===== src/rtl/acumulador_s_pkg.sv =====
// Shared types and defaults for the acumulador_s batch accumulator.
package acumulador_s_pkg;

    // Controller states: waiting for the first sample, mid-batch, batch ready
    typedef enum logic [1:0] {
        IDLE  = 2'd0,
        ACCUM = 2'd1,
        HOLD  = 2'd2
    } state_t;

    localparam int DEF_WIDTH     = 8;
    localparam int DEF_ACC_WIDTH = 16;
    localparam int DEF_NUM_OPS   = 4;

    // Width needed to hold a sample count from 0 up to and including NUM_OPS
    function automatic int count_w(input int num_ops);
        return $clog2(num_ops + 1);
    endfunction

endpackage


===== src/rtl/acumulador_s_contador_lote.sv =====
// contador_lote: counts samples accepted in the current batch and flags the
// accept that completes the batch.
module contador_lote
    import acumulador_s_pkg::*;
#(
    parameter int NUM_OPS = DEF_NUM_OPS,
    parameter int CW      = count_w(DEF_NUM_OPS)
) (
    input  logic          i_clk,
    input  logic          i_rst,
    input  logic          i_inc,
    input  logic          i_clr,
    output logic [CW-1:0] o_count,
    output logic          o_last
);

    logic [CW-1:0] r_count;

    // Sample counter; clear wins over increment
    always_ff @(posedge i_clk) begin
        if (i_rst || i_clr) begin
            r_count <= '0;
        end else if (i_inc) begin
            r_count <= r_count + CW'(1);
        end
    end

    assign o_count = r_count;
    assign o_last  = i_inc && (r_count == CW'(NUM_OPS - 1));

endmodule


===== src/rtl/acumulador_s.sv =====
// acumulador_s: accepts {cout, s} results from the adder stage, sums a batch
// of NUM_OPS of them and presents the total, count and overflow flag.
// Optional build macro: ACUMULADOR_S_SAT_EN (saturate instead of wrapping).
module acumulador_s
    import acumulador_s_pkg::*;
#(
    parameter  int WIDTH     = DEF_WIDTH,
    parameter  int ACC_WIDTH = DEF_ACC_WIDTH,
    parameter  int NUM_OPS   = DEF_NUM_OPS,
    localparam int CW        = count_w(NUM_OPS)
) (
    input  logic                 i_clk,
    input  logic                 i_rst,
    input  logic                 i_in_valid,
    output logic                 o_in_ready,
    input  logic [WIDTH-1:0]     i_s,
    input  logic                 i_cout,
    input  logic                 i_clear,
    output logic                 o_out_valid,
    input  logic                 i_out_ready,
    output logic [ACC_WIDTH-1:0] o_acc,
    output logic [CW-1:0]        o_count,
    output logic                 o_ovf
);

    state_t                 r_state;
    state_t                 w_next_state;
    logic [ACC_WIDTH-1:0]   r_acc;
    logic                   r_ovf;
    logic                   w_accept;
    logic                   w_release;
    logic                   w_last;
    logic [ACC_WIDTH:0]     w_value;
    logic [ACC_WIDTH:0]     w_sum;
    logic                   w_carry;
    logic [ACC_WIDTH-1:0]   w_acc_next;

    assign o_in_ready  = (r_state != HOLD);
    assign o_out_valid = (r_state == HOLD);
    assign w_accept    = i_in_valid && o_in_ready;
    assign w_release   = o_out_valid && i_out_ready;

    assign w_value = {{(ACC_WIDTH - WIDTH){1'b0}}, i_cout, i_s};
    assign w_sum   = {1'b0, r_acc} + w_value;
    assign w_carry = w_sum[ACC_WIDTH];

    contador_lote #(
        .NUM_OPS (NUM_OPS),
        .CW      (CW)
    ) u_contador_lote (
        .i_clk   (i_clk),
        .i_rst   (i_rst),
        .i_inc   (w_accept && !i_clear),
        .i_clr   (i_clear || w_release),
        .o_count (o_count),
        .o_last  (w_last)
    );

    // Next total after an accept: wrap by default, pin to all-ones if saturating
    always_comb begin
        w_acc_next = w_sum[ACC_WIDTH-1:0];
`ifdef ACUMULADOR_S_SAT_EN
        if (w_carry) begin
            w_acc_next = '1;
        end
`endif
    end

    // State register
    always_ff @(posedge i_clk) begin
        if (i_rst) begin
            r_state <= IDLE;
        end else begin
            r_state <= w_next_state;
        end
    end

    // Next-state decode; clear overrides any handshake in flight
    always_comb begin
        w_next_state = r_state;
        if (i_clear) begin
            w_next_state = IDLE;
        end else begin
            case (r_state)
                IDLE, ACCUM: begin
                    if (w_accept) begin
                        w_next_state = w_last ? HOLD : ACCUM;
                    end
                end
                HOLD: begin
                    if (i_out_ready) begin
                        w_next_state = IDLE;
                    end
                end
                default: w_next_state = IDLE;
            endcase
        end
    end

    // Running total and sticky overflow, cleared on clear or batch hand-off
    always_ff @(posedge i_clk) begin
        if (i_rst) begin
            r_acc <= '0;
            r_ovf <= 1'b0;
        end else if (i_clear || w_release) begin
            r_acc <= '0;
            r_ovf <= 1'b0;
        end else if (w_accept) begin
            r_acc <= w_acc_next;
            r_ovf <= r_ovf | w_carry;
        end
    end

    assign o_acc = r_acc;
    assign o_ovf = r_ovf;

endmodule

===== config.mk =====
export PLATFORM = asap7
export DESIGN_NAME = acumulador_s
export DESIGN_NICKNAME = d
export VERILOG_FILES = /design/src/rtl/acumulador_s_pkg.sv /design/src/rtl/acumulador_s_contador_lote.sv /design/src/rtl/acumulador_s.sv
export SDC_FILE = /design/constraint.sdc
export NUM_CORES = 1
export LEC_CHECK = 0
export ABC_CLOCK_PERIOD_IN_PS = 870
export BUFFER_PORTS_ARGS = -buffer_cell BUFx2_ASAP7_75t_R
export CAP_MARGIN = 20
export CELL_PAD_IN_SITES_DETAIL_PLACEMENT = 1
export CELL_PAD_IN_SITES_GLOBAL_PLACEMENT = 1
export CORE_UTILIZATION = 46
export CORNER = TC
export DETAILED_ROUTE_END_ITERATION = 12
export GPL_TIMING_DRIVEN = 0
export PLACE_DENSITY = 0.86
export SLEW_MARGIN = 0
export SYNTH_ARGS = -nofsm -noshare
export SYNTH_HDL_FRONTEND = slang
export SYNTH_SLANG_ARGS = --single-unit

===== constraint.sdc =====
# times in ps, capacitances in fF
create_clock -name i_clk -period 870 [get_ports i_clk]
set_input_delay 87 -clock i_clk [delete_from_list [all_inputs] [get_ports i_clk]]
set_output_delay 87 -clock i_clk [all_outputs]
set_load 2 [all_outputs]

===== asap7_excerpts/config.mk =====
# Excerpt of asap7/config.mk
# The design's config.mk overrides what is set with ?=.
export DONT_USE_CELLS          = *x1p*_ASAP7* *xp*_ASAP7*
export DONT_USE_CELLS          += SDF* ICG*
export IO_PLACER_H             ?= M4
export IO_PLACER_V             ?= M5
export MIN_ROUTING_LAYER       ?= M2
export MIN_CLK_ROUTING_LAYER   ?= M4
export MAX_ROUTING_LAYER       ?= M7

===== asap7_excerpts/tech.lef =====
# Excerpt of asap7/lef/asap7_tech_1x_201209.lef
LAYER M2
  TYPE ROUTING ;
  DIRECTION HORIZONTAL ;
  WIDTH 0.018 ;
  PITCH 0.045 0.036 ;
END M2
LAYER M3
  TYPE ROUTING ;
  DIRECTION VERTICAL ;
  PITCH 0.036 ;
  WIDTH 0.018 ;
END M3
LAYER M4
  TYPE ROUTING ;
  DIRECTION HORIZONTAL ;
  PITCH 0.048 ;
  WIDTH 0.024 ;
END M4
LAYER M5
  TYPE ROUTING ;
  DIRECTION VERTICAL ;
  PITCH 0.048 ;
  WIDTH 0.024 ;
END M5
LAYER M6
  TYPE ROUTING ;
  DIRECTION HORIZONTAL ;
  PITCH 0.064 ;
  WIDTH 0.032 ;
END M6
LAYER M7
  TYPE ROUTING ;
  DIRECTION VERTICAL ;
  PITCH 0.064 ;
  WIDTH 0.032 ;
  TYPE ROUTING ;
  DIRECTION VERTICAL ;
END M7
# Excerpt of asap7/lef/asap7sc7p5t_28_R_1x_220121a.lef
SITE asap7sc7p5t
  CLASS CORE ;
  SIZE 0.054 BY 0.270 ;
END asap7sc7p5t

===== asap7_excerpts/setRC.tcl =====
# Excerpt of asap7/setRC.tcl
# kohm/um and fF/um, for estimates until the routed wires are extracted.
set_layer_rc -layer M2 -resistance 4.62311E-02 -capacitance 1.84542E-01
set_layer_rc -layer M3 -resistance 3.63251E-02 -capacitance 1.53955E-01
set_layer_rc -layer M4 -resistance 2.03083E-02 -capacitance 1.89434E-01
set_layer_rc -layer M5 -resistance 1.93005E-02 -capacitance 1.71593E-01
set_layer_rc -layer M6 -resistance 1.18619E-02 -capacitance 1.76146E-01
set_layer_rc -layer M7 -resistance 1.25311E-02 -capacitance 1.47030E-01
set_wire_rc -signal -resistance 3.23151E-02 -capacitance 1.73323E-01
set_wire_rc -clock -resistance 5.13971E-02 -capacitance 1.44549E-01

===== asap7_excerpts/cells.lib =====
/* An excerpt, not the whole library; the values are those that the flow read. It holds, for a
   selection of cell families, the type with the most total area after synthesis of the first run.
   It also covers part of the worst setup path after layout of the first run. Delay tables are given
   for some arcs of that path. Where several tables fit an arc's edges, the slowest sets its delay;
   tables that set no delay on this path are left out. All files have the units and conditions of
   the first. Everything else is left out. */
/* asap7/lib/NLDM/asap7sc7p5t_AO_RVT_TT_nldm_211120.lib.gz */
library (asap7sc7p5t_AO_RVT_TT_nldm_211120) {
  delay_model : table_lookup;
  capacitive_load_unit (1,ff);
  leakage_power_unit : "1pW";
  time_unit : "1ps";
  voltage_unit : "1V";
  nom_temperature : 25;
  nom_voltage : 0.7;
  operating_conditions (PVT_0P7V_25C) {
    process : 1;
    temperature : 25;
    voltage : 0.7;
  }
  lu_table_template (delay_template_7x7_x1) {
    variable_1 : input_net_transition;
    variable_2 : total_output_net_capacitance;
  }
  cell (AOI21x1_ASAP7_75t_R) {
    area : 0.11664;
    pin (Y) {
      direction : output;
      function : "(!A1 * !B) + (!A2 * !B)";
      timing () {
        related_pin : "A2";
        timing_sense : negative_unate;
        timing_type : combinational;
        cell_rise (delay_template_7x7_x1) {
          index_1 ("5, 10, 20, 40, 80, 160, 320");
          index_2 ("0.36, 0.72, 1.44, 2.88, 5.76, 11.52, 23.04");
          values ( \
            "8.81627, 10.2534, 13.0825, 18.6841, 29.846, 52.1161, 96.6249", \
            "10.205, 11.6247, 14.4887, 20.0967, 31.2791, 53.5571, 98.0454", \
            "12.4691, 14.1163, 17.1697, 22.8172, 33.9947, 56.2696, 100.784", \
            "15.6743, 17.6764, 21.3561, 27.8388, 39.3208, 61.6117, 106.311", \
            "20.0445, 22.7222, 27.3163, 35.4464, 48.9634, 72.4076, 117.14", \
            "26.1347, 29.6034, 35.6474, 46.218, 63.007, 91.2883, 138.723", \
            "35.3782, 39.8761, 47.9934, 61.3944, 83.2175, 118.549, 175.997" \
          );
        }
      }
    }
    pin (A1) {
      direction : input;
      capacitance : 1.11252;
    }
    pin (A2) {
      direction : input;
      capacitance : 0.963289;
    }
    pin (B) {
      direction : input;
      capacitance : 1.13437;
    }
  }
}
/* asap7/lib/NLDM/asap7sc7p5t_INVBUF_RVT_TT_nldm_220122.lib.gz */
library (asap7sc7p5t_INVBUF_RVT_TT_nldm_211120) {
  cell (INVx1_ASAP7_75t_R) {
    area : 0.04374;
    leakage_power () {
      value : 51.1588;
    }
    pin (Y) {
      direction : output;
      function : "!A";
    }
    pin (A) {
      direction : input;
      capacitance : 0.619928;
    }
  }
}
/* asap7/lib/NLDM/asap7sc7p5t_OA_RVT_TT_nldm_211120.lib.gz */
library (asap7sc7p5t_OA_RVT_TT_nldm_211120) {
  cell (OAI21x1_ASAP7_75t_R) {
    area : 0.11664;
    leakage_power () {
      value : 140.085;
    }
    pin (Y) {
      direction : output;
      function : "(!A1 * !A2) + (!B)";
    }
    pin (A1) {
      direction : input;
      capacitance : 1.1124;
    }
    pin (A2) {
      direction : input;
      capacitance : 0.952497;
    }
    pin (B) {
      direction : input;
      capacitance : 1.25069;
    }
  }
}
/* asap7/lib/NLDM/asap7sc7p5t_SEQ_RVT_TT_nldm_220123.lib */
library (asap7sc7p5t_SEQ_RVT_TT_nldm_220123) {
  lu_table_template (delay_template_7x7) {
    variable_1 : input_net_transition;
    variable_2 : total_output_net_capacitance;
  }
  cell (DFFHQNx1_ASAP7_75t_R) {
    area : 0.2916;
    leakage_power () {
      value : 229.737;
    }
    pin (QN) {
      direction : output;
      function : "IQN";
      timing () {
        related_pin : "CLK";
        timing_sense : non_unate;
        timing_type : rising_edge;
        cell_fall (delay_template_7x7) {
          index_1 ("5, 10, 20, 40, 80, 160, 320");
          index_2 ("0.72, 1.44, 2.88, 5.76, 11.52, 23.04, 46.08");
          values ( \
            "45.3965, 50.6291, 58.9449, 71.3712, 92.0028, 130.155, 205.035", \
            "47.1353, 52.3665, 60.6831, 73.1098, 93.7363, 131.906, 206.78", \
            "50.4067, 55.6394, 63.9543, 76.3841, 97.0178, 135.181, 210.049", \
            "56.0443, 61.2689, 69.5821, 82.014, 102.663, 140.816, 215.688", \
            "63.7522, 69.0054, 77.3232, 89.7627, 110.403, 148.556, 223.446", \
            "74.2208, 79.4393, 87.7537, 100.194, 120.85, 159.017, 233.905", \
            "88.24, 93.4425, 101.744, 114.199, 134.848, 173.039, 247.907" \
          );
        }
      }
    }
    pin (CLK) {
      direction : input;
      capacitance : 0.474736;
    }
    pin (D) {
      direction : input;
      capacitance : 0.558822;
    }
    ff (IQN,IQNN) {
      clocked_on : "CLK";
      next_state : "!D";
    }
  }
}
/* asap7/lib/NLDM/asap7sc7p5t_SIMPLE_RVT_TT_nldm_211120.lib.gz */
library (asap7sc7p5t_SIMPLE_RVT_TT_nldm_211120) {
  lu_table_template (delay_template_7x7_x1) {
    variable_1 : input_net_transition;
    variable_2 : total_output_net_capacitance;
  }
  cell (MAJx2_ASAP7_75t_R) {
    area : 0.13122;
    pin (Y) {
      direction : output;
      function : "(A * B) + (A * C) + (B * C)";
      timing () {
        related_pin : "C";
        timing_sense : positive_unate;
        timing_type : combinational;
        when : "(!A * B)";
        cell_fall (delay_template_7x7_x1) {
          index_1 ("5, 10, 20, 40, 80, 160, 320");
          index_2 ("1.44, 2.88, 5.76, 11.52, 23.04, 46.08, 92.16");
          values ( \
            "27.1026, 30.654, 36.5086, 46.7065, 65.8418, 103.434, 178.365", \
            "28.7274, 32.2831, 38.1369, 48.3379, 67.4714, 105.066, 179.999", \
            "31.6061, 35.1627, 41.0159, 51.2183, 70.3566, 107.958, 182.889", \
            "36.8218, 40.3671, 46.2383, 56.4334, 75.5673, 113.171, 188.101", \
            "44.6411, 48.3506, 54.463, 64.8294, 84.0649, 121.66, 196.604", \
            "55.4399, 59.5234, 65.8787, 76.5576, 95.9765, 133.694, 208.677", \
            "70.453, 75.0153, 81.9651, 93.1067, 112.764, 150.518, 225.639" \
          );
        }
      }
    }
    pin (A) {
      direction : input;
      capacitance : 0.597618;
    }
    pin (B) {
      direction : input;
      capacitance : 1.12771;
    }
    pin (C) {
      direction : input;
      capacitance : 0.95901;
    }
  }
  cell (XNOR2x2_ASAP7_75t_R) {
    area : 0.16038;
    leakage_power () {
      value : 236.537;
    }
    pin (Y) {
      direction : output;
      function : "(A * B) + (!A * !B)";
    }
    pin (A) {
      direction : input;
      capacitance : 0.972655;
    }
    pin (B) {
      direction : input;
      capacitance : 0.940348;
    }
  }
}

---- After elaboration in Yosys (flattened, before gate mapping) ----
Index checks and enable logic that the tools add are counted.
storage, ports and cells
  flip-flop bits (word level) ............. 22
  input bits .............................. 14
  output and inout port bits .............. 22
  logic and storage cells ................. 29
operators by class
  add/subtract/negate cells ............... 2
  eq/ne operators ......................... 6
  mux-type cells .......................... 4
  bitwise gates (word level) .............. 1
  reductions and logical operators ........ 12
operators by type and width
  cell                                                                   number
  16-bit by 9-bit adder with 17-bit output                               1
  2-bit two-way mux                                                      3
  2-bit OR reduction                                                     3
  1-bit logical AND                                                      4
  2-bit != test, second input constant                                   2
  2-bit case mux with 2 select lines                                     1
  3-bit by 1-bit adder with 3-bit output, second input constant          1
  3-bit by 2-bit equality test with 1-bit output, second input constant  1
  2-bit by 1-bit equality test with 1-bit output, second input constant  1
  2-bit equality test, second input constant                             1
  2-bit zero test                                                        1
  1-bit logical OR                                                       2
  2-bit by 1-bit != test with 1-bit output, second input constant        1
  2-bit AND reduction                                                    1
  1-bit zero test                                                        1
  1-bit bitwise OR                                                       1

---- Logic depth before layout (Yosys ltp) ----
Gate-level depths: netlist of the first run.
  word-level depth ........................ 7
  gate-level depth with buffers ........... 9
  gate-level depth less buffers ........... 9

---- Hierarchy ----
Synthesis of the first run repeated with hierarchy kept, for this count alone.
second synthesis, totals
  cells, all modules ...................... 193
  area, all modules ....................... 24.072 µm²
modules (own cells, without submodules)
  module         instances  cells an instance  area an instance (µm²)  seq. area each (µm²)
  acumulador_s   1          177                21.957                  5.540
  contador_lote  1          16                 2.114                   0.875

---- Worst setup path before layout of the first run ----
Ideal clock, no wire load.
  path kind ............................... in2reg
  start ................................... input i_s[0]
  end ..................................... register r_ovf (netlist: o_ovf)
  setup time .............................. 20.8 ps
  data arrival time ....................... 299.1 ps
  required time ........................... 849.2 ps
  setup slack ............................. 550.1 ps
  cell stages on the path ................. 8
  path through ............................ AND2x2 FAx1 MAJx2 MAJx2 AO211x2 AO21x1 OR4x1 AOI21x1
on the way
  word-level cells in the longest chain between the ends .. 2
ends and longest elaborated chain
  element                                   line                 text
  start, declared                           acumulador_s.sv:16   input logic [WIDTH-1:0] i_s,
  16-bit by 9-bit adder with 17-bit output  acumulador_s.sv:44   assign w_sum = {1'b0, r_acc} + w_value;
  1-bit bitwise OR                          acumulador_s.sv:110  r_ovf <= r_ovf | w_carry;
  end signal, assigned                      acumulador_s.sv:110
  end, declared                             acumulador_s.sv:29   logic r_ovf;
Every way passes these cells.
A chain may end at the register's enable or synchronous reset.

---- Final worst setup path of the first run ----
  start ................................... register r_acc[0] (netlist: o_acc[0])
  end ..................................... register r_ovf (netlist: o_ovf)
on the way
  word-level cells in the longest chain between the ends .. 2
ends and longest elaborated chain
  element                                   line                 text
  start, declared                           acumulador_s.sv:28   logic [ACC_WIDTH-1:0] r_acc;
  start signal, assigned                    acumulador_s.sv:109  r_acc <= w_acc_next;
  16-bit by 9-bit adder with 17-bit output  acumulador_s.sv:44
  1-bit bitwise OR                          acumulador_s.sv:110
Every way passes these cells.

---- Use of the excerpt's cells after synthesis of the first run ----
instances and area
  library cell      number  area (µm²)
  DFFHQNx1          22      6.415
  XNOR2x2           11      1.764
  INVx1             31      1.356
  OAI21x1           10      1.166
  AOI21x1           4       0.467
  MAJx2             2       0.262
  other types (30)  111     11.854
  all cells         191     23.284

---- Slew, load and delay along the final worst setup path of the first run ----
Extracted parasitics: loads include the wires, and delays are computed at the effective capacitance, not at the whole load.
launch
  path kind ............................... reg2reg
  launch clock arrival .................... 49.3 ps
arc by arc
  library cell  timing arc  edges       input wire delay (ps)  slew at the input (ps)  fanout  load capacitance (fF)  arc delay (ps)
  DFFHQNx1      CLK->QN     rise->fall  0.0                    42.9                    3       2.36                   67.0
  INVx1         A->Y        fall->rise  0.1                    32.0                    3       1.87                   20.5
  AND2x2        A->Y        rise->rise  0.1                    24.7                    1       1.56                   24.3
  FAx1          CI->CON     rise->fall  0.1                    12.4                    2       2.12                   24.8
  MAJx2         C->Y        fall->fall  0.2                    41.7                    1       1.17                   36.5
  MAJx2         C->Y        fall->fall  0.1                    11.4                    4       3.27                   33.3
  AO211x2       A1->Y       fall->fall  0.4                    19.2                    3       2.11                   28.3
  AO21x1        A2->Y       fall->fall  0.3                    13.5                    2       1.84                   25.7
  OR4x1         C->Y        fall->fall  0.2                    18.5                    1       1.10                   40.9
  AOI21x1       A2->Y       fall->rise  0.1                    17.2                    1       0.64                   13.1
end of the path
  data arrival time ....................... 365.5 ps
  required time ........................... 910.8 ps
  setup slack ............................. 545.3 ps

==> results.md, run 1 <==
- DRC violation count after routing: 0
- R2R setup slack: 545 ps
- IO Port Bufs: 35
- Static Leakage: 25.0 nW
- # hold bufs at CTS: 0
- Number of synthesis warnings: 1
- Synth Cell Area: 23.3 um^2
- R2r startpoint: o_acc[0]
- Sink Count: 22
- Post-Syn Instances: 191
- Synth area leader: DFFHQNx1
- #FFs+latches synth: 22
- Root Buffer: BUFx2
- Post-CTS setup buffers: 0
- Post_cts resized: 0
- Unique masters post-synth: 36
- TNS Setup: 0 ps
- CP Max Fanout: 4
- Die area: 83.1 um^2
- Hold_sp: o_ovf
- Vias in the first global route: 1764
- I/O pins: 36
- Synth top area share: 27.6%
- First-pass GRT wire length: 741 um
- Worst-skew pair later-pin latency: 49 ps
- Dominant synthesized flop cell: DFFHQNx1
- Crit share post-route: 37.3%
- Reg2Reg Depth: 9
- Crit path arrival time: 365 ps
- RSZ-0062 raised after global routing: false
- DR pass1 iterations: 2
- Row count: 26
- Fraction of layout cells with a size suffix above 1: 43.5%
- Clk slew on worst S/H paths: 43 ps
- Max_cap viols: 0
- Worst setup startpoint: o_acc[0]
- Hpwl dp: 371 um
- Hold crit path type: register to register
- Inst Count DP: 278
- Relative slew slack: 77.2%
- Layout Skew: 4.12 ps
- Final wirelength: 445 um
- Post-synthesis area per instance: 0.122 um^2
- Status: finished, final reports clean
- Die Span Y: 9.11 um
- Worst setup SP type: register
- DRT iter0 DRCs: 29
- Post-layout min period: 325 ps
- Core footprint: 49.7 um^2
- Final Hold Vio Count: 0
- Slew @ Worst Pin: 73.0 ps
- Final ANT Viol Nets: 0
- CTS tree: built
- Total GRT Usage: 6.99%
- Final setup vio count: 0
- Synth-to-layout area growth: 18.7%
- Total chip power: 0.0608 mW
- Die width: 9.11 um
- Cell with the most instances after synthesis: INVx1
- Fin. max-slew vios: 0
- Worst VDD drop: 0.000700 V
- Share of the core filled with cells: 55.7%
- Hold Path Stages: 1
- M2 WL: 166 um
- Post-synth ARST share: 0%
- M4 wire len: 25 um
- Fin cells: 282
- Htree depth: 1
- Avg WL per Cell: 1.58 um
- Final #Nets: 246
- Area contributors post-synth: DFFHQNx1 28%, XNOR2x2 7.6%, INVx1 5.8%
- Critical Path End Type: register
- CP Data Required Time: 911 ps
- CTS Buf Count: 3
- Routed vias: 1714
- Critical path class: register to register
- Bufs on Longest Clock Path: 2
- M3 WL: 235 um
- Syn Nets: 206
- PwrDens: 2200 nW/um^2
- Initial Util: 46.9%
- Vias per inst: 6.08
- # diodes: 0
- Overflow after GRT: 0
- Synth top cells by count: 31 x INVx1, 22 x DFFHQNx1, 13 x AND2x2, 12 x AND3x1, 12 x OR3x1
- Sequential share of the synthesized area: 27.6%
- GPL Wtd Cong: 0.495
- Pin count of the biggest net entering global routing: 14
- Fmax achieved: 3080 MHz
cell families after synthesis:
| kind of cell | after synthesis | synth area share [%] |
|---|---|---|
| AND/OR/NAND/NOR | 61 | 24.2 |
| AO/OA/AOI/OAI | 47 | 24.4 |
| flip-flops | 22 | 27.6 |
| XOR/XNOR | 18 | 12.6 |
| buffers and inverters | 40 | 9.14 |
| adder cells (fa/ha/maj) | 3 | 2.00 |
flip-flops by register name (all words and copies together) (netlist names):
signal / cells
r_state: 2
o_acc: 16
u_contador_lote.o_count: 3
o_ovf: 1
stage by stage:
step	area (um^2)	hold slack, ps	worst slack (ps)
floorplan	23.3	51.3	550
global placement	27.4	53.0	520
detailed placement	27.4	53.7	519
CTS	27.6	52.0	546
global route	27.6	54.0	538
finish	27.6	52.2	545
cell type report:
type	count	area, um^2
fillers	383	22.0
clock inverters	1	0.0729
plain buffers	6	0.598
multi-input cells	129	14.7
flip-flops and latches	22	6.42
well taps	52	1.52
inverters	34	1.53
repair buffers	35	2.55
clock buffers	3	0.219
per-layer routing:
metal	vias up	share of wire [%]	GRT usage, %
M7	-	0	0
M6	0	0	0
M5	0	4.0	1.99
M4	25	5.6	2.16
M3	51	53	16.3
M2	927	37	13.1
M1	711	-	-
cells in the final DEF, fill, tap and decap left out, drive strengths merged:
cell,Yosys,final
FA,1,1
OR2,2,2
AO32,2,2
AO22,2,2
NAND3,1,1
XNOR2,15,15
OA21,6,6
NOR2,6,6
MAJ,2,2
OA211,6,6
AO21,10,10
OAI21,10,10
AOI211,1,1
OR5,1,1
AO31,1,1
AOI22,2,2
AND3,14,14
OR4,3,3
NOR3,1,1
BUF,6,44
XOR2,3,3
AOI21,4,4
AND2,14,14
AO211,2,2
OA222,1,1
DFFHQN,22,22
OR3,12,12
NAND2,7,7
INV,34,35
where the power goes:
group	switching [mW]	total, mW	internal, mW
Clock	0.0102	0.0143	0.00409
Combinational	0.00788	0.0152	0.00727
Sequential	0.000765	0.0312	0.0305
Total	0.0189	0.0608	0.0418
path summary, 6_finish.rpt:
path,endpoint
worst max-delay path,o_ovf
worst min-delay path,o_ovf
worst max register to register,o_ovf
worst min register to register,o_ovf
critical path: stages, from the launching register on:
cell and delay [ps]:
DFFHQNx1 67, INVx1 21, AND2x2 24, FAx1 25
MAJx2 36, MAJx2 33, AO211x2 28, AO21x1 26
OR4x1 41, AOI21x1 13
(Power assumes the default switching activity.)
==> run 2, diff against run 1 <==
--- a/config.mk
+++ b/config.mk
@@ -5,16 +5,17 @@
 export SDC_FILE = /design/constraint.sdc
 export NUM_CORES = 1
 export LEC_CHECK = 0
-export ABC_CLOCK_PERIOD_IN_PS = 870
+export ABC_AREA = 1
+export ABC_CLOCK_PERIOD_IN_PS = 269
 export BUFFER_PORTS_ARGS = -buffer_cell BUFx2_ASAP7_75t_R
 export CAP_MARGIN = 20
 export CELL_PAD_IN_SITES_DETAIL_PLACEMENT = 1
 export CELL_PAD_IN_SITES_GLOBAL_PLACEMENT = 1
-export CORE_UTILIZATION = 46
+export CORE_UTILIZATION = 39
 export CORNER = TC
 export DETAILED_ROUTE_END_ITERATION = 12
 export GPL_TIMING_DRIVEN = 0
-export PLACE_DENSITY = 0.86
+export PLACE_DENSITY = 0.78
 export SLEW_MARGIN = 0
 export SYNTH_ARGS = -nofsm -noshare
 export SYNTH_HDL_FRONTEND = slang
==> constraint.sdc (replaced) <==
# times in ps, capacitances in fF
create_clock -name i_clk -period 269 [get_ports i_clk]
set_input_delay 26.9 -clock i_clk [delete_from_list [all_inputs] [get_ports i_clk]]
set_output_delay 26.9 -clock i_clk [all_outputs]
set_load 2 [all_outputs]
==> run 2 against run 1 <==
- the run now ends with setup timing unresolved
- wire length up 11%
- count of clock-buffer cells in the layout is the same
- critical path depth increased by 2
- sequential cell count stayed put
- global-route usage down 0.71 points
- via count is 8.4% higher
- clock skew is 0.39 ps higher
- register-to-register slack got worse by 560 ps
- synthesized area increased by 9.6%
- largest power group unchanged
- highest routed layer unchanged
==> results.md, run 2 <==
- Status: finished with violations
- Violated checks: setup timing
- WP buf/inv: 3 (+2)
- First-pass GRT wire length: 813 um (+9.7%)
- M3 WL: 231 um (-1.7%)
- DR pass1 iterations: 4 (+2)
- Final wirelength: 493 um (+11%)
- M2 WL: 208 um (+25%)
- M4 wire len: 33 um (+32%)
- Post-layout min period: 285 ps (-39.2 ps)
- CTS tree: built
- CP Max Fanout: 5 (+1)
- Flop pwr share: 48.2% (-3.2 points)
- Worst setup SP type: register
- Layout Skew: 4.50 ps (+0.387 ps)
- Slew @ Worst Pin: 61.2 ps (-11.7 ps)
- PwrDens: 6740 nW/um^2 (+210%)
- Clk slew on worst S/H paths: 43 ps (about the same)
- Post-Syn Instances: 224 (+17%)
- Clock share of power: 22.1% (-1.5 points)
- Gate power share: 29.7% (+4.7 points)
- Worst VDD drop: 0.00195 V (+180%)
- Core footprint: 63.0 um^2 (+27%)
- Cell with the most instances after synthesis: INVx1
- DRT iter0 DRCs: 32 (+10%)
- Post-synth ARST share: 0% (unchanged)
- Total GRT Usage: 6.28% (-0.71 points)
- Vias per inst: 5.55 (-8.7%)
- Hpwl dp: 397 um (+7.1%)
- Max_cap viols: 0 (unchanged)
- Synth top area share: 25.1% (-2.4 points)
- Synth top cells by count: 36 x INVx1, 25 x NOR2x1, 23 x NAND2x1, 22 x DFFHQNx1, 19 x AOI21x1
- Root Buffer: BUFx2
- Avg WL per Cell: 1.47 um (-6.7%)
- Unique masters post-synth: 27 (-25%)
- RSZ-0062 raised after global routing: true
- Overflow after GRT: 0 (unchanged)
- Final Hold Vio Count: 0 (unchanged)
- Pint: 0.142 mW (+240%)
- Die Span Y: 10.1 um (+11%)
- Dominant synthesized flop cell: DFFHQNx1
- Vias in the first global route: 1903 (+7.9%)
- GPL Wtd Cong: 0.521 (+5.2%)
- Bufs on Longest Clock Path: 2 (unchanged)
- CP peak stage delay: 66 ps (about the same)
- #FFs+latches synth: 22 (unchanged)
- Die area: 102 um^2 (+23%)
- Final #Nets: 293 (+19%)
- Worst-skew pair later-pin latency: 51 ps (about the same)
- Static Leakage: 28.3 nW (+13%)
- Sw Ratio: 32.7% (+1.6 points)
- Pin count of the biggest net entering global routing: 14 (unchanged)
- Initial Util: 40.5% (-6.4 points)
- CTS Buf Count: 3 (unchanged)
- Most frequent cells in the layout: 43 x BUFx2, 36 x INVx1, 25 x NOR2x1
- Critical Path End Type: register
- Delay-heaviest family, CP: flip-flops
- Final ANT Viol Nets: 0 (unchanged)
- I/O pins: 36 (unchanged)
- Htree depth: 1 (unchanged)
- Fin cells: 335 (+19%)
- Fin. max-slew vios: 0 (unchanged)
- Number of synthesis warnings: 1 (unchanged)
- Crit share post-route: 106% (+69 points)
- Post-synthesis area per instance: 0.114 um^2 (-6.6%)
- Top cell by count, worst path: NAND2x1
- P_sw: 0.0687 mW (+260%)
- Synth area leader: DFFHQNx1
- Syn Nets: 239 (+16%)
- CP Data Required Time: 309 ps (-602 ps)
- Most common cell after layout, fill and taps aside: BUFx2
- Relative slew slack: 80.9% (+3.7 points)
- Hold crit path type: input port to register
- Synth-to-layout area growth: 22.4%
- Max reg flops: 16 (unchanged)
- Sink Count: 22 (unchanged)
- Crit path arrival time: 326 ps (-40 ps)
- Sequential share of the synthesized area: 25.1% (-2.4 points)
- Fmax achieved: 3500 MHz (+14%)
- IO Port Bufs: 35 (unchanged)
- Top sig layer: M5
- Worst setup margin: -16.5 ps (-562 ps)
- DRC violation count after routing: 0 (unchanged)
- Routed vias: 1858 (+8.4%)
- Row count: 29 (+12%)
- # diodes: 0 (unchanged)
- Fraction of layout cells with a size suffix above 1: 40.4% (-3.0 points)
- Inst Count DP: 317 (+14%)
- Die width: 10.1 um (+11%)
- Cell Chain, Critical Path: INVx2, NAND2x1, INVx1, FAx1, INVx1, NAND2x1, AOI21x1, NAND2x1, NAND2x1, XOR2x2, OA21x2
- Slowest CP cell: DFFHQNx1
- Total chip power: 0.210 mW (+250%)
- Area contributors post-synth: DFFHQNx1 25%, AOI21x1 8.7%, NOR2x1 8.6%
- Synth Cell Area: 25.5 um^2 (+9.6%)
- Critical path class: register to register
- Final setup vio count: 6 (+6)
==> run 2: changes by cell type after synthesis, moves of 4 or more <==
cell     change
AND3x1       -6
AOI21x1     +15
INVx1        +5
NAND2x1     +16
NOR2x1      +19
OA211x2      -6
OA21x2       +7
OAI21x1      +7
OR3x1        -7
XNOR2x1      -4
XNOR2x2      -5
XOR2x2       +8
==> run 2: layout make-up <==
type	instances	area (um^2)
repair buffers	49	3.72
plain buffers	3	0.248
well taps	58	1.69
clock inverters	1	0.0729
fillers	480	31.8
flip-flops and latches	22	6.43
multi-input cells	157	16.9
clock buffers	3	0.219
inverters	42	1.97
==> run 2: metal layers <==
metal  vias up  track usage (%)
M1         808                -
M2         950             13.8
M3          80             12.6
M4          20             2.27
M5           0             1.94
M6           0                0
M7           -                0
==> run 2: final timing paths <==
path / start / slack, ps / cells after the start / endpoint
max: o_acc[0] / -16 / 11 / o_acc[6]
min: i_s[0] / 9 / 3 / o_acc[0]
max reg2reg: o_acc[0] / -16 / 11 / o_acc[6]
min reg2reg: o_ovf / 53 / 1 / o_ovf
==> run 2: cells by family (layout without fill, tap and decap cells) <==
group / after synthesis / count (layout) / synth area share [%]
adder cells (fa/ha/maj): 1 / 1 / 0.800
AO/OA/AOI/OAI: 57 / 57 / 24.9
buffers and inverters: 45 / 98 / 8.69
XOR/XNOR: 17 / 17 / 10.7
AND/OR/NAND/NOR: 82 / 82 / 29.8
flip-flops: 22 / 22 / 25.1
==> run 2: stage by stage <==
| stage | cell area [um^2] | TNS [ps] | hold WS, ps | worst slack, ps | utilization [%] |
|---|---|---|---|---|---|
| floorplan | 25.5 | -37.3 | 38.2 | -11.7 | - |
| global placement | 29.8 | -104 | 53.8 | -23.7 | 47.2 |
| detailed placement | 29.8 | -112 | 54.3 | -24.6 | 47.2 |
| CTS | 30.9 | -67.7 | 0.333 | -21.1 | 49.0 |
| global route | 31.2 | -197 | 5.96 | -32.2 | 49.6 |
| finish | 31.2 | -59.6 | 8.67 | -16.5 | 49.6 |
==> run 2: what timing repair did <==
| item | 4_1_cts | 5_1_grt |
|---|---|---|
| setup buffers | 7 | 3 |
| setup endpoints to repair | 7 | 15 |
| pin swaps | 6 | 3 |
| hold endpoints to repair | 3 | 1 |
| gates resized for setup | 0 | 1 |
| hold buffers | 3 | 1 |
==> run 2: power groups by stage <==
| stage | Sequential, mW | Clock [mW] | Combinational, mW |
|---|---|---|---|
| after floorplan | 0.106 | 0 | 0.0472 |
| after global placement | 0.106 | 0 | 0.0588 |
| after detailed placement | 0.106 | 0 | 0.0590 |
| after CTS | 0.102 | 0.0481 | 0.0617 |
| after global routing | 0.102 | 0.0505 | 0.0656 |
| final | 0.101 | 0.0464 | 0.0625 |
==> run 2: worst register-to-register path: stages (launching register included) <==
cell      delay, ps
DFFHQNx1         66
INVx2            12
NAND2x1          17
INVx1            14
FAx1             22
INVx1            18
NAND2x1          15
AOI21x1          25
NAND2x1          21
NAND2x1          12
XOR2x2           33
OA21x2           21
==> run 3, diff against run 2 <==
--- a/config.mk
+++ b/config.mk
@@ -11,11 +11,13 @@
 export CAP_MARGIN = 20
 export CELL_PAD_IN_SITES_DETAIL_PLACEMENT = 1
 export CELL_PAD_IN_SITES_GLOBAL_PLACEMENT = 1
-export CORE_UTILIZATION = 39
+export CORE_ASPECT_RATIO = 0.8
+export CORE_UTILIZATION = 40
 export CORNER = TC
+export CTS_BUF_LIST = BUFx2_ASAP7_75t_R
 export DETAILED_ROUTE_END_ITERATION = 12
 export GPL_TIMING_DRIVEN = 0
-export PLACE_DENSITY = 0.78
+export PLACE_DENSITY = 0.8
 export SLEW_MARGIN = 0
 export SYNTH_ARGS = -nofsm -noshare
 export SYNTH_HDL_FRONTEND = slang
==> run 3 against run 2 <==
- the run still ends with setup timing unresolved
- sequential share of layout area is 0.12 points higher
- wire length up 1.2%
- count of clock-buffer cells in the layout unchanged
- worst hold slack lost 8.2 ps
- via count is 2.8% higher
- total power rose by 0.72%
- critical path type unchanged
- critical endpoint unchanged
==> results.md, run 3 (synthesis gave the netlist of run 2 again) <==
- Grt M3 use: 11.8% (-0.81 points)
- Hold Path Stages: 3 (unchanged)
- Layout Skew: 6.33 ps (+1.83 ps)
- Sink Count: 22 (unchanged)
- Top cell by count, worst path: NAND2x1
- Die width: 10.9 um (+8.3%)
- Fraction of layout cells with a size suffix above 1: 40.8% (+0.36 points)
- Die area: 99.9 um^2 (-1.8%)
- Hpwl dp: 412 um (+3.7%)
- DR pass1 iterations: 3 (-1)
- CTS Buf Count: 3 (unchanged)
- Worst-skew pair later-pin latency: 53 ps (+2 ps)
- Slowest CP cell: DFFHQNx1
- Delay-heaviest family, CP: flip-flops
- Initial Util: 41.0% (+0.54 points)
- M4 Use GR: 1.99% (-0.28 points)
- Crit path arrival time: 330 ps (+5 ps)
- Clk slew on worst S/H paths: 46 ps (+4 ps)
- CP Max Fanout: 5 (unchanged)
- Violated checks: setup timing
- Fin. max-slew vios: 0 (unchanged)
- Critical path class: register to register
- Pin count of the biggest net entering global routing: 14 (unchanged)
- GPL Wtd Cong: 0.514 (-1.3%)
- Crit share post-route: 107% (+1.2 points)
- Final #Nets: 293 (unchanged)
- Root Buffer: BUFx2
- IO Port Bufs: 35 (unchanged)
- Final wirelength: 499 um (+1.2%)
- Routed vias: 1910 (+2.8%)
- Placement-stage worst setup slack: -28.6 ps (-4.04 ps)
- CP peak stage delay: 67 ps (about the same)
- Share of the core filled with cells: 50.0% (+0.48 points)
- Reg2Reg Depth: 11 (unchanged)
- FILL cells: 474 (-1.3%)
- Synth-to-layout area growth: 21.9%
- Htree depth: 1 (unchanged)
- DRT iter0 DRCs: 18 (-44%)
- Fmax achieved: 3470 MHz (-1.1%)
- Hold crit path type: input port to register
- WP buf/inv: 3 (unchanged)
- Final setup vio count: 7 (+1)
- RSZ-0062 raised after global routing: true
- Multi-input logic area: 16.9 um^2 (unchanged)
- Vias in the first global route: 1919 (+0.84%)
- PwrDens: 6810 nW/um^2 (+1.1%)
- Total GRT Usage: 6.25% (-0.029 points)
- Worst hold slack: 0.433 ps (-8.23 ps)
- Row count: 26 (-10%)
- Die Span Y: 9.14 um (-9.4%)
- I/O pins: 36 (unchanged)
- Relative slew slack: 82.6% (+1.7 points)
- Core footprint: 62.2 um^2 (-1.3%)
- Critical Path End Type: register
- Status: finished with violations
- Most common cell after layout, fill and taps aside: BUFx2
- Bufs on Longest Clock Path: 2 (unchanged)
- Design area: 31.1 um^2 (-0.37%)
- Worst VDD drop: 0.00193 V (-1.1%)
- Register area: 6.44 um^2 (+0.23%)
- First-pass GRT wire length: 840 um (+3.3%)
- Hold_sp: i_in_valid
- Static Leakage: 28.5 nW (+0.83%)
- R2r startpoint: o_acc[0]
- Cell Chain, Critical Path: INVx2, NAND2x1, INVx1, FAx1, INVx1, NAND2x1, AOI21x1, NAND2x1, NAND2x1, XOR2x2, OA21x2
- Avg WL per Cell: 1.52 um (+3.1%)
- Vias per inst: 5.81 (+4.7%)
- Hold endpoint: r_state[0]
- Placed inst area: 29.6 um^2 (-0.59%)
- Final ANT Viol Nets: 0 (unchanged)
- Gr busiest metal: M2
- DRC violation count after routing: 0 (unchanged)
- End of the worst register-to-register path: o_acc[6]
- Max_cap viols: 0 (unchanged)
- Final Hold Vio Count: 0 (unchanged)
- CTS tree: built
- Inst Count DP: 311 (-1.9%)
- M2 usage: 15.3% (+1.5 points)
- Worst setup SP type: register
- Max reg flops: 16 (unchanged)
- Most frequent cells in the layout: 42 x BUFx2, 36 x INVx1, 25 x NOR2x1
- Fin cells: 329 (-1.8%)
- Overflow after GRT: 0 (unchanged)
- R2R setup slack: -20 ps (-3 ps)
- # diodes: 0 (unchanged)
- CP Data Required Time: 311 ps (+2 ps)
- Post-layout min period: 289 ps (+3.11 ps)
- Worst setup margin: -19.6 ps (-3.11 ps)
- Slew @ Worst Pin: 55.8 ps (-5.47 ps)
==> run 3: changes by cell type in the layout (fill, tap and decap cells not counted) <==
| cell | change |
|---|---|
| DFFHQNx2 | +1 |
| BUFx2 | -1 |
| DFFHQNx1 | -1 |
| BUFx4f | +1 |
==> run 3: how the worst max path moves through the flow <==
stage                     startpoint         to  slack (ps)  cells after the start
after floorplan             o_acc[0]   o_acc[6]         -12                     11
after global placement      o_acc[0]   o_acc[6]         -24                     11
after detailed placement    o_acc[0]  o_acc[14]         -29                     11
after CTS                   o_acc[0]  o_acc[10]         -23                     11
after global routing        o_acc[0]  o_acc[10]         -34                     11
final                       o_acc[0]   o_acc[6]         -20                     11
==> run 3: per-stage QoR <==
stage	power, mW	TNS [ps]
final	0.212	-82.6
after global routing	0.218	-193
after CTS	0.212	-97.0
after detailed placement	0.165	-135
after global placement	0.165	-107
after floorplan	0.153	-37.3
==> run 3: worst reg2reg max path: cells and delay by family, from the launching register on <==
kind,cells,stage delay (ps)
flops,1,67
simple gates,4,64
compound gates,2,45
buf+inv,3,45
xor+xnor,1,34
fa+ha+maj,1,24
==> run 3: power breakdown <==
group | internal (mW) | switching (mW) | total (mW)
registers | 0.0989 | 0.00250 | 0.101
logic | 0.0293 | 0.0332 | 0.0626
clock network | 0.0132 | 0.0347 | 0.0480
==> run 3: timing repair <==
action,in CTS,in global routing
pin swaps,4,4
resized for setup,0,3
hold buffers,3,0
setup endpoints to repair,9,13
setup buffers,5,6
hold endpoints to repair,3,0
==> run 3: final cells by class <==
class                      instances  area share (%)
clock buffer                       3           0.703
timing repair buffer              49            12.0
buffer                             3           0.890
sequential                        22            20.7
multi-input combinational        157            54.3
tap                               52            4.87
clock inverter                     1           0.234
inverter                          42            6.33
==> run 3: per-layer routing <==
layer | wire length, um | vias up
M7 | 0 | -
M6 | 0 | 0
M5 | 10 | 0
M4 | 26 | 14
M3 | 223 | 65
M2 | 238 | 1023
M1 | - | 808
